File: src/rtl/tff_cell.sv
// tff_cell: single-bit toggle flip-flop cell for ripple counters and
// accumulators. Rising edges on WE flip the stored bit, a 1->0 flip emits a
// one-cycle carry pulse for the next stage, and RE gates the stored bit onto
// out. WE and RE may be asynchronous to clk and pass through SYNC_STAGES-deep
// synchronizer chains before use.
//
// Handshake/timing contract: WE is an edge-triggered request with no
// acknowledge; its high and low phases must each last at least two clk
// periods for every edge to be seen. RE is a level with no handshake; out
// follows it SYNC_STAGES edges later. carry is a registered pulse exactly one
// clk wide, launched on the same edge that clears the stored bit.
//
// The stored bit is brought out on dbg_state_o so checkers can observe it
// directly without waiting for a read.

module tff_cell #(
    parameter int SYNC_STAGES = 2
) (
    input  logic clk,
    input  logic rstb,
    input  logic WE,
    input  logic RE,
    output logic out,
    output logic carry,
    output logic dbg_state_o
);

    // Synchronizer chains: index 0 samples the raw input, the highest index
    // is the synchronized value used by the core logic.
    logic [SYNC_STAGES-1:0] we_sync_q;
    logic [SYNC_STAGES-1:0] we_sync_d;
    logic [SYNC_STAGES-1:0] re_sync_q;
    logic [SYNC_STAGES-1:0] re_sync_d;

    // Previous synchronized WE, used for rising-edge detection.
    logic we_dly_q;
    logic we_dly_d;

    // Stored bit and output registers.
    logic state_q;
    logic state_d;
    logic carry_q;
    logic carry_d;
    logic out_q;
    logic out_d;

    // Synchronized views of the inputs and the derived toggle request.
    logic we_s;
    logic re_s;
    logic we_rise;

    // Next-state logic: shift the chains, detect WE rising, toggle the bit,
    // and build the carry and gated read-out from the pre-edge stored bit.
    always_comb begin
        we_sync_d = we_sync_q;
        re_sync_d = re_sync_q;
        we_sync_d[0] = WE;
        re_sync_d[0] = RE;
        for (int i = 1; i < SYNC_STAGES; i++) begin
            we_sync_d[i] = we_sync_q[i-1];
            re_sync_d[i] = re_sync_q[i-1];
        end

        we_s    = we_sync_q[SYNC_STAGES-1];
        re_s    = re_sync_q[SYNC_STAGES-1];
        we_rise = we_s & ~we_dly_q;

        we_dly_d = we_s;
        // A toggle from 1 means the bit wraps to 0, which is the carry out.
        state_d  = state_q ^ we_rise;
        carry_d  = we_rise & state_q;
        // Read-out uses the stored bit before this edge's toggle.
        out_d    = re_s & state_q;
    end

    // State registers with asynchronous active-low clear; reset discards any
    // in-flight synchronizer contents so no stale toggle survives it.
    always_ff @(posedge clk or negedge rstb) begin
        if (!rstb) begin
            we_sync_q <= '0;
            re_sync_q <= '0;
            we_dly_q  <= 1'b0;
            state_q   <= 1'b0;
            carry_q   <= 1'b0;
            out_q     <= 1'b0;
        end else begin
            we_sync_q <= we_sync_d;
            re_sync_q <= re_sync_d;
            we_dly_q  <= we_dly_d;
            state_q   <= state_d;
            carry_q   <= carry_d;
            out_q     <= out_d;
        end
    end

    assign out         = out_q;
    assign carry       = carry_q;
    assign dbg_state_o = state_q;

endmodule

File: config.mk
export PLATFORM = asap7
export DESIGN_NAME = tff_cell
export DESIGN_NICKNAME = d
export VERILOG_FILES = /design/src/rtl/tff_cell.sv
export SDC_FILE = /design/constraint.sdc
export NUM_CORES = 1
export LEC_CHECK = 0
export BUFFER_PORTS_ARGS = -buffer_cell BUFx2_ASAP7_75t_R
export CORE_AREA = 1 1 5.1 5.3
export CORNER = BC
export DETAILED_ROUTE_END_ITERATION = 16
export DIE_AREA = 0 0 6.1 6.3
export PLACE_DENSITY_LB_ADDON = 0.15
export SLEW_MARGIN = 20
export SYNTH_ARGS = -nofsm -noshare
export SYNTH_HDL_FRONTEND = slang
export SYNTH_SLANG_ARGS = --single-unit
File: constraint.sdc
# times in ps, capacitances in fF
create_clock -name clk -period 100 [get_ports clk]
set_input_delay 0 -clock clk [delete_from_list [all_inputs] [get_ports clk]]
set_output_delay 0 -clock clk [all_outputs]
set_load 3 [all_outputs]
# --- Word level (Yosys, flattened, before mapping) ---
# Index checks and enable logic that the tools add are counted.
word_totals:
  ramBits: 0
  rom_bits: 0
  mem_count: 0
  inputBits: 4
  reg_bits: 8
  output_inout_bits: 3
  latchBits: 0
op_classes:
  mux: 0
  shifts: 0
  div: 0
  eq_ne: 0
  add_sub_neg: 0
  reduce_logical: 0
  mul: 0
  n_lt_le_gt_ge: 0
  n_bitwise: 5
op_table:
  columns: ["op", "count"]
  rows:
  - ["$and A1 B1 Y1", 3]
  - ["$not A1 Y1", 1]
  - ["$xor A1 B1 Y1", 1]

# --- Logic depth before layout (Yosys ltp) ---
# Gate-level depths: netlist of run 1.
depth:
  ltp_word: 3
  ltp_mapped: 3
  depth_no_buf: 3

# --- Worst setup path after synthesis of run 1 ---
# Ideal clock, no wire load.
synth_path:
  kind: "reg2reg"
  start: "register state_q, in the netlist dbg_state_o"
  end: "register carry_q, in the netlist carry"
  path_stages_with_launch: 3
  n_path_buf: 0
  period_less_slack_ps: 99.3
  setup_time_ps: 15.3
  required_time_ps: 84.7
  setup_slack_ps: 0.7
  arrival_time_ps: 84.0
  path_cell_list: "DFFASRHQNx1 INVx2 AND3x2"
synth_via:
  elab_chain_cells: 1
synth_lines:
  columns: ["item", "line_no", "source"]
  rows:
  - ["from (decl)", "40", "logic state_q;"]
  - ["from (signal assigned)", "90", "state_q <= state_d;"]
  - ["$and A1 B1 Y1", "71", "carry_d = we_rise & state_q;"]
  - ["via carry_d", "43", "logic carry_d;"]
  - ["to (signal assigned)", "91", "carry_q <= carry_d;"]
  - ["to (decl)", "42", "logic carry_q;"]
# The timed path passes the listed nets, and every way through them passes these cells.

# --- Worst setup path after layout of run 1 ---
layout_path:
  start: "register state_q, in the netlist dbg_state_o"
  end: "output dbg_state_o"
layout_lines:
  columns: ["item", "line_no", "source"]
  rows:
  - ["to (decl)", "25", "output logic dbg_state_o"]
# No word-level cell between the ends.

==> results of run 1 <==
stage by stage:
stage,cells,setup WS [ps],instance area [µm²]
after floorplan,26,0.677,4.14
after global placement,62,3.50,5.45
after detailed placement,62,2.68,5.45
after CTS,76,-0.108,6.52
after global routing,76,-3.21,6.52
final,76,0.835,6.52
sequential cells by signal, summed over array words and instances (netlist names):
name	cells
we_dly_q	1
dbg_state_o	1
carry	1
out	1
re_sync_q	2
we_sync_q	2
cells by family after synthesis:
group | after synthesis | synth area share
other | 1 | 0.0114
AND/OR/NAND/NOR | 3 | 0.0875
buffers and inverters | 6 | 0.0798
AO/OA/AOI/OAI | 1 | 0.0304
flip-flops | 8 | 0.791
per-layer routing:
metal  track usage  vias to the layer above
M7               0                        -
M6               0                        0
M5          0.0163                        0
M4          0.0252                        5
M3          0.0391                       12
M2          0.0259                      128
M1               -                       98
cell type report:
class	instances	area [µm²]
clock buffers	3	0.219
fillers	89	9.89
inverters	6	0.306
multi-input cells	4	0.452
flip-flops and latches	8	3.03
well taps	30	0.875
tie cells	8	0.350
repair buffers	17	1.28
worst max-delay path: stages (launching register included):
cell	delay, ps
DFFASRHQNx1	45
INVx2	10
BUFx3	16
worst min-delay path by stage:
stage	endpoint	slack, ps
after floorplan	carry	-17
after global placement	re_sync_q[0]	1
after detailed placement	we_sync_q[0]	1
after CTS	we_sync_q[0]	3
after global routing	re_sync_q[0]	3
final	we_sync_q[0]	3
layout by cell type, fill, tap and decap left out, drive strengths merged:
cell and n:
AND3 1, AOI21 1, BUF 20, DFFASRHQN 8
INV 6, NOR2 2, TIEHI 8
cells in the mapped netlist, drive strengths merged:
library cell / n
DFFASRHQN: 8
TIEHI: 1
AND3: 1
INV: 6
AOI21: 1
NOR2: 2
power by group through the flow:
stage          registers (mW)  clock network, mW  logic [mW]
2_1_floorplan           0.114                  0      0.0236
3_3_place_gp            0.114                  0      0.0359
3_5_place_dp            0.115                  0      0.0363
4_1_cts                 0.112             0.0810      0.0545
5_1_grt                 0.112             0.0856      0.0566
6_report                0.112             0.0795      0.0542
repair_timing:
action / in CTS / in global routing
endpoints found under the hold margin: 10 / 0
hold buffers: 9 / 0
setup buffers: 2 / 0
resized for setup: 1 / 0
endpoints found under the setup margin: 1 / 2
==> impl_metrics.yaml, run 1 <==
status:
  status: "completed"
power_and_ir_drop:
  p_clk_frac: 0.324
  sw_frac_of_total: 0.291
  vdd_drop_max_uv: 6290
  power_frac_comb: 0.221
  p_leak_nw: 2.36
  p_switching_mw: 0.0714
  p_total_mw: 0.246
  power_density_nw_per_um2: 37700
  p_seq_frac: 0.456
  intPower_mw: 0.174
global_routing:
  grt_pass1_wl_um: 91
  grt_usage: 0.0212
  grt-ovfl-total: 0
  first_global_vias: 253
  grt_max_degree: 9
clocking:
  clock_sinks: 8
  cts_tree: "built"
  htreeDepth: 1
  cts.clk_slew.worst_paths_ps: 11
  cts_buffers: 3
  clockBufferDepth: 2
  clock_latency_ps: 27
  root_buffer: "BUFx2"
detailed_routing:
  post_drt_via_cell_ratio: 3.20
  antenna_left: 0
  wl_per_cell_um: 0.684
  highest_layer: "M5"
  wl_um: 52
  drt_iter0_markers: 1
  num_vias: 243
  wl_m4_um: 7
  m2Wirelength_um: 17
  drtPass1Iterations: 2
  wl_m3_um: 25
  drc: 0
synthesis:
  ys_ff_latch: 8
  synthTopCellsByArea: "DFFASRHQNx1 79%, INVx1 4.6%, NOR2x2 3.8%"
  yosys.area.top_type: "DFFASRHQNx1"
  yosysTopAreaCellShare: 0.791
  synth_area_per_cell_um2: 0.202
  syn_area_um2: 3.84
  ys_types: 9
  yosys_warnings: 1
  syn_inst: 19
  yosysSeqAreaShare: 0.791
timing:
  setup_violations: 0
  clock_skew_ps: 1.28
  fmax_ghz: 10.1
  slew_headroom: 0.916
  rsz0062_at_grt: "yes"
  finalCritPeriodShare: 0.992
  min_period_ps: 99.2
  hold_viol: 0
  slew_viol_final: 0
  worst_slew_pin_slew_ps: 26.8
  hold_ws_ps: 3.01
  setup_tns_ps: 0
place:
  port_buffers: 6
  place_congestion: 0.467
  hpwl_um: 35.9
floorplan:
  die_h_um: 6.30
  dieArea_um2: 38.4
  io_pins: 7
  core_area_um2: 16.4
  die_x_um: 6.10
  num_rows: 15
  initial_core_util: 0.234
cells_and_area:
  n_antenna_cell: 0
  layout-drive-gt1-share: 0.522
  fin_nets: 52
  syn2layout_area_growth_pct: 69.9
  fin_util: 0.397
critical_path:
  rrSetupSlack_ps: 1
  crit_start: "dbg_state_o"
  crit_path_end_kind: "primary output"
  cp-start-kind: "flop"
  reg2reg_to: "dbg_state_o"
  crit_end: "dbg_state_o"
  path_max_fanout: 3
  reg2reg_depth: 4
  crit_arrival_ps: 99
  required_ps: 100
  r2r_start: "dbg_state_o"
  critical_path_class: "reg2out"
hold_path:
  min_path_type: "in2async"
run:
  drv_cap: 0
Power figures use the tool's default switching activity.
==> run 2: changes to the inputs <==
--- a/config.mk
+++ b/config.mk
@@ -10,6 +10,7 @@
 export CORNER = BC
 export DETAILED_ROUTE_END_ITERATION = 16
 export DIE_AREA = 0 0 6.1 6.3
+export HOLD_SLACK_MARGIN = 5.0
 export PLACE_DENSITY_LB_ADDON = 0.15
 export SLEW_MARGIN = 20
 export SYNTH_ARGS = -nofsm -noshare
==> run 2 against run 1 <==
  * Critical endpoint unchanged
  * Register-to-register slack about the same
  * Total power increased by 0.38%
  * Count of clock-buffer cells in the layout unchanged
  * Clock power about the same
  * Sequential share of layout area decreased by 0.51 points
  * Flip-flop and latch count unchanged
  * Critical path depth unchanged
  * Design area increased by 1.1%
  * First-iteration DRC count unchanged
  * Maximum frequency about the same
  * Global-route usage unchanged
==> impl_metrics.yaml, run 2 (same netlist as run 1, synthesis figures left out) <==
critical_path:
  r2r_start: "dbg_state_o"
  crit_start: "dbg_state_o"
  crit_arrival_ps: 99
  critPathMaxStageDelay_ps: 45
  required_ps: 100
  cp-start-kind: "flop"
  crit_slowest_cell: "DFFASRHQNx1"
  crit_path_end_kind: "primary output"
  path_max_fanout: 3
  critical_path_class: "reg2out"
  worstPathCellList: "INVx2 > BUFx3"
cells_and_area:
  fin_nets: 53
  final_common_cell: "BUFx2"
  most-common-layout-cells: "18 x BUFx2, 8 x DFFASRHQNx1, 8 x TIEHIx1"
  syn2layout_area_growth_pct: 71.8
  stdcell_count: 77
  layout-drive-gt1-share: 0.532
  n_antenna_cell: 0
  largest_registers: "re_sync_q x2, we_sync_q x2"
clocking:
  clock_sinks: 8
  cts.clk_slew.worst_paths_ps: 11
  root_buffer: "BUFx2"
  cts_buffers: 3
  clock_latency_ps: 27
  htreeDepth: 1
  cts_tree: "built"
  clockBufferDepth: 2
detailed_routing:
  wl_per_cell_um: 0.662
  wl_um: 51
  post_drt_via_cell_ratio: 3.22
  antenna_left: 0
  drtPass1Iterations: 2
  num_vias: 248
  drc: 0
  drt_iter0_markers: 1
place:
  hpwl_um: 35.9
  pre_cts_ws_ps: 2.68
  place_congestion: 0.467
  port_buffers: 6
  post-place-cells: 62
timing:
  min_period_ps: 99.2
  finalCritPeriodShare: 0.992
  clock_skew_ps: 1.31
  slew_headroom: 0.916
  hold_viol: 0
  rsz0062_at_grt: "yes"
  fmax_ghz: 10.1
  setup_violations: 0
  fin_ws_ps: 0.840
  worst_slew_pin_slew_ps: 26.9
  slew_viol_final: 0
  hold_ws_ps: 6.85
floorplan:
  initial_core_util: 0.234
  num_rows: 15
  core_area_um2: 16.4
  dieArea_um2: 38.4
  io_pins: 7
  die_x_um: 6.10
  die_h_um: 6.30
global_routing:
  first_global_vias: 253
  grt_max_degree: 9
  grt-ovfl-total: 0
  grt_pass1_wl_um: 91
  grt_usage: 0.0212
power_and_ir_drop:
  p_leak_nw: 2.40
  power_density_nw_per_um2: 37400
  vdd_drop_max_uv: 6280
hold_path:
  min_path_type: "in2reg"
  hold_start: "RE"
status:
  status: "completed"
run:
  drv_cap: 0
[run 2: changes by cell type in the layout (fill, tap and decap cells not counted), sizes merged]
cell / change
BUF: +1
[run 2: per-layer routing]
layer	GRT usage	vias up	wire, µm
M2	0.0259	132	17
M7	0	-	0
M1	-	100	-
M3	0.0391	11	25
M5	0.0163	0	1
M4	0.0252	5	7
M6	0	0	0
[run 2: worst max-delay path, delay by kind of cell (launching register included)]
kind	cells	cell delay, ps
buffers and inverters	2	26
DFF	1	45
[run 2: final cells by class]
class                      count  area (µm²)
tie                            8       0.350
inverter                       6       0.306
timing repair buffer          18        1.36
multi-input combinational      4       0.452
sequential                     8        3.03
fill                          86        9.81
tap                           30       0.875
clock buffer                   3       0.219
[run 2: path summary, 6_finish.rpt]
kind	to	slack [ps]	cells past startpoint
max	dbg_state_o	0.8	2
min	re_sync_q[0]	7	4
max reg2reg	dbg_state_o	1	4
min reg2reg	re_sync_q[1]	31	1
max in group asynchronous	out	73	5
min in group asynchronous	we_sync_q[0]	14	5
[run 2: where the power goes]
part | switching (mW) | internal (mW) | total [mW]
Sequential | 0.00538 | 0.107 | 0.112
Combinational | 0.0268 | 0.0281 | 0.0549
Clock | 0.0395 | 0.0401 | 0.0797
[run 2: stage by stage]
step / total power, mW / utilization / cell area, µm² / setup TNS [ps]
finish: 0.246 / 0.402 / 6.59 / 0
global route: 0.255 / 0.402 / 6.59 / -5.33
CTS: 0.248 / 0.402 / 6.59 / -0.108
detailed placement: 0.151 / 0.332 / 5.45 / 0
global placement: 0.150 / 0.332 / 5.45 / 0
floorplan: 0.137 / - / 4.14 / 0
[run 2: timing repair]
action,in CTS,in global routing
cloned,0,0
setup endpoints to repair,1,2
endpoints found under the hold margin,10,0
hold buffers,10,0
setup buffers,2,0
resized for setup,1,0
==> run 3: changes to the inputs <==
--- a/config.mk
+++ b/config.mk
@@ -5,6 +5,7 @@
 export SDC_FILE = /design/constraint.sdc
 export NUM_CORES = 1
 export LEC_CHECK = 0
+export ABC_AREA = 1
 export BUFFER_PORTS_ARGS = -buffer_cell BUFx2_ASAP7_75t_R
 export CORE_AREA = 1 1 5.1 5.3
 export CORNER = BC
==> run 3 against run 2 <==
  * The run now ends with negative setup slack unresolved
  * Sequential power about the same
  * Count of clock-buffer cells in the layout unchanged
  * Synthesized area increased by 5.3%
  * Worst hold slack about the same
  * Flip-flop and latch count unchanged
  * Critical path type is now reg2reg
  * Combinational power increased by 20%
  * Wire length increased by 25%
  * Design area increased by 7.3%
  * Utilization increased by 2.9 points
  * Clock power increased by 0.5%
  * Synthesized cell count increased by 11%
  * Final cell count increased by 3.9%
==> impl_metrics.yaml, run 3 <==
critical_path:
  required_ps: 115
  cp-start-kind: "flop"
  cp_top_family: "flip-flops"
  worstPathCellList: "BUFx3 > BUFx3 > NOR2x1"
  crit_slowest_cell: "DFFASRHQNx1"
  crit_arrival_ps: 117
  critPathMaxStageDelay_ps: 49
  crit_start: "dbg_state_o"
  path_max_fanout: 2
  critPathMostFrequentCell: "BUFx3"
  r2r_start: "dbg_state_o"
  critical_path_class: "reg2reg"
  crit_path_end_kind: "flop"
  critical_path_buf_inv_count: 2
status:
  status: "finished with violations"
  failed_checks: "negative setup slack"
clocking:
  cts_buffers: 3
  clock_latency_ps: 27
  htreeDepth: 1
  root_buffer: "BUFx2"
  cts.clk_slew.worst_paths_ps: 11
  clockBufferDepth: 2
  cts_tree: "built"
  clock_sinks: 8
synthesis:
  synth_comb_area_leader: "simple AND/OR/NAND/NOR gates"
  ys_types: 10
  synth_area_per_cell_um2: 0.192
  synth_async_sr_flop_share: 1.00
  yosys.area_share.simple: 0.123
  synth_top_flop_cell: "DFFASRHQNx1"
  synthXorXnorAreaFrac: 0
  yosys.area.top_type: "DFFASRHQNx1"
  synth_adder_area_share: 0
  yosysSeqAreaShare: 0.751
  syn_area_um2: 4.04
  ys_ff_latch: 8
  synth_top_cells_by_count: "8 x DFFASRHQNx1, 5 x INVx1"
  yosys_warnings: 1
  yosys.cell_count.top_type: "DFFASRHQNx1"
  synth_compound_area_frac: 0.0289
  yosysTopAreaCellShare: 0.751
  syn_inst: 21
  synthTopCellsByArea: "DFFASRHQNx1 75%, INVx1 5.4%, NAND3x1 4.0%"
timing:
  clock_skew_ps: 1.46
  setup_tns_ps: -5.14
  finalCritPeriodShare: 1.03
  min_period_ps: 103
  setup_violations: 2
  slew_viol_final: 0
  fin_ws_ps: -2.62
  slew_headroom: 0.909
  fmax_ghz: 9.74
  rsz0062_at_grt: "yes"
  worst_slew_pin_slew_ps: 29.2
  hold_viol: 0
detailed_routing:
  post_drt_via_cell_ratio: 3.41
  wl_per_cell_um: 0.800
  wl_um: 64
  drt_iter0_markers: 0
  num_vias: 273
  antenna_left: 0
  drc: 0
  drtPass1Iterations: 1
floorplan:
  die_x_um: 6.10
  dieArea_um2: 38.4
  die_h_um: 6.30
  initial_core_util: 0.246
  num_rows: 15
  io_pins: 7
  core_area_um2: 16.4
cells_and_area:
  largest_registers: "re_sync_q x2, we_sync_q x2"
  syn2layout_area_growth_pct: 75.1
  final_common_cell: "BUFx2"
  most-common-layout-cells: "18 x BUFx2, 8 x DFFASRHQNx1, 8 x TIEHIx1"
  n_antenna_cell: 0
  stdcell_count: 80
  layout-drive-gt1-share: 0.540
  fin_nets: 56
  finish.instance_area_um2: 7.07
power_and_ir_drop:
  p_total_mw: 0.257
  vdd_drop_max_uv: 6290
  power_density_nw_per_um2: 36300
  p_leak_nw: 2.75
global_routing:
  first_global_vias: 291
  grt_usage: 0.0253
  grt-ovfl-total: 0
  grt_pass1_wl_um: 114
  grt_max_degree: 9
place:
  hpwl_um: 43.7
  place_area_um2: 5.74
  port_buffers: 6
  place_congestion: 0.467
  post-place-cells: 65
  pre_cts_ws_ps: 1.64
hold_path:
  min_path_type: "in2reg"
  hold_start: "WE"
run:
  drv_cap: 0
## run 3: final timing paths
check,to,slack (ps),cells past startpoint
max reg2reg,out,-3,3
min reg2reg,re_sync_q[1],32,1
max,out,-3,3
min in group asynchronous,we_sync_q[0],15,5
max in group asynchronous,dbg_state_o,73,5
min,we_sync_q[0],7,4
## run 3: cell families after synthesis
| family | count (synthesis) |
|---|---|
| flip-flops | 8 |
| buffers and inverters | 7 |
| AND/OR/NAND/NOR | 4 |
| AO/OA/AOI/OAI | 1 |
| other | 1 |
## run 3: power by group
| group | internal [mW] | leakage (nW) | switching, mW | total [mW] |
|---|---|---|---|---|
| sequential | 0.104 | 0.924 | 0.00658 | 0.111 |
| combinational | 0.0336 | 1.70 | 0.0323 | 0.0660 |
| clock | 0.0402 | 0.130 | 0.0400 | 0.0801 |
## run 3: timing repair
action                                  4_1_cts  5_1_grt
endpoints found under the hold margin        10        0
endpoints found under the setup margin        1        3
hold buffers                                 10        0
gates resized for setup                       3        1
pin swaps                                     1        1
setup buffers                                 1        1
## run 3: cell type report
class,instances,area [µm²]
clock buffer,3,0.219
tie,8,0.350
inverter,7,0.350
tap,30,0.875
multi-input combinational,5,0.744
fill,97,9.33
sequential,8,3.03
timing repair buffer,19,1.50
## run 3: worst register-to-register path: stages (launching register included)
cell and delay [ps]:
DFFASRHQNx1 49, BUFx3 21, BUFx3 14, NOR2x1 6
## run 3: metal layers
metal	part of all wire	global-route usage	vias up	routed length [µm]
M5	0.031	0.0163	0	2
M4	0.078	0.0195	5	5
M3	0.48	0.0480	16	31
M1	-	-	107	-
M2	0.39	0.0416	145	25
M7	0	0	-	0
M6	0	0	0	0
## run 3: metrics by stage
step                 util  hold slack, ps
finish              0.431            6.80
floorplan               -           -16.9
global route        0.431            5.57
CTS                 0.418            5.91
global placement    0.350            1.20
detailed placement  0.350            1.19
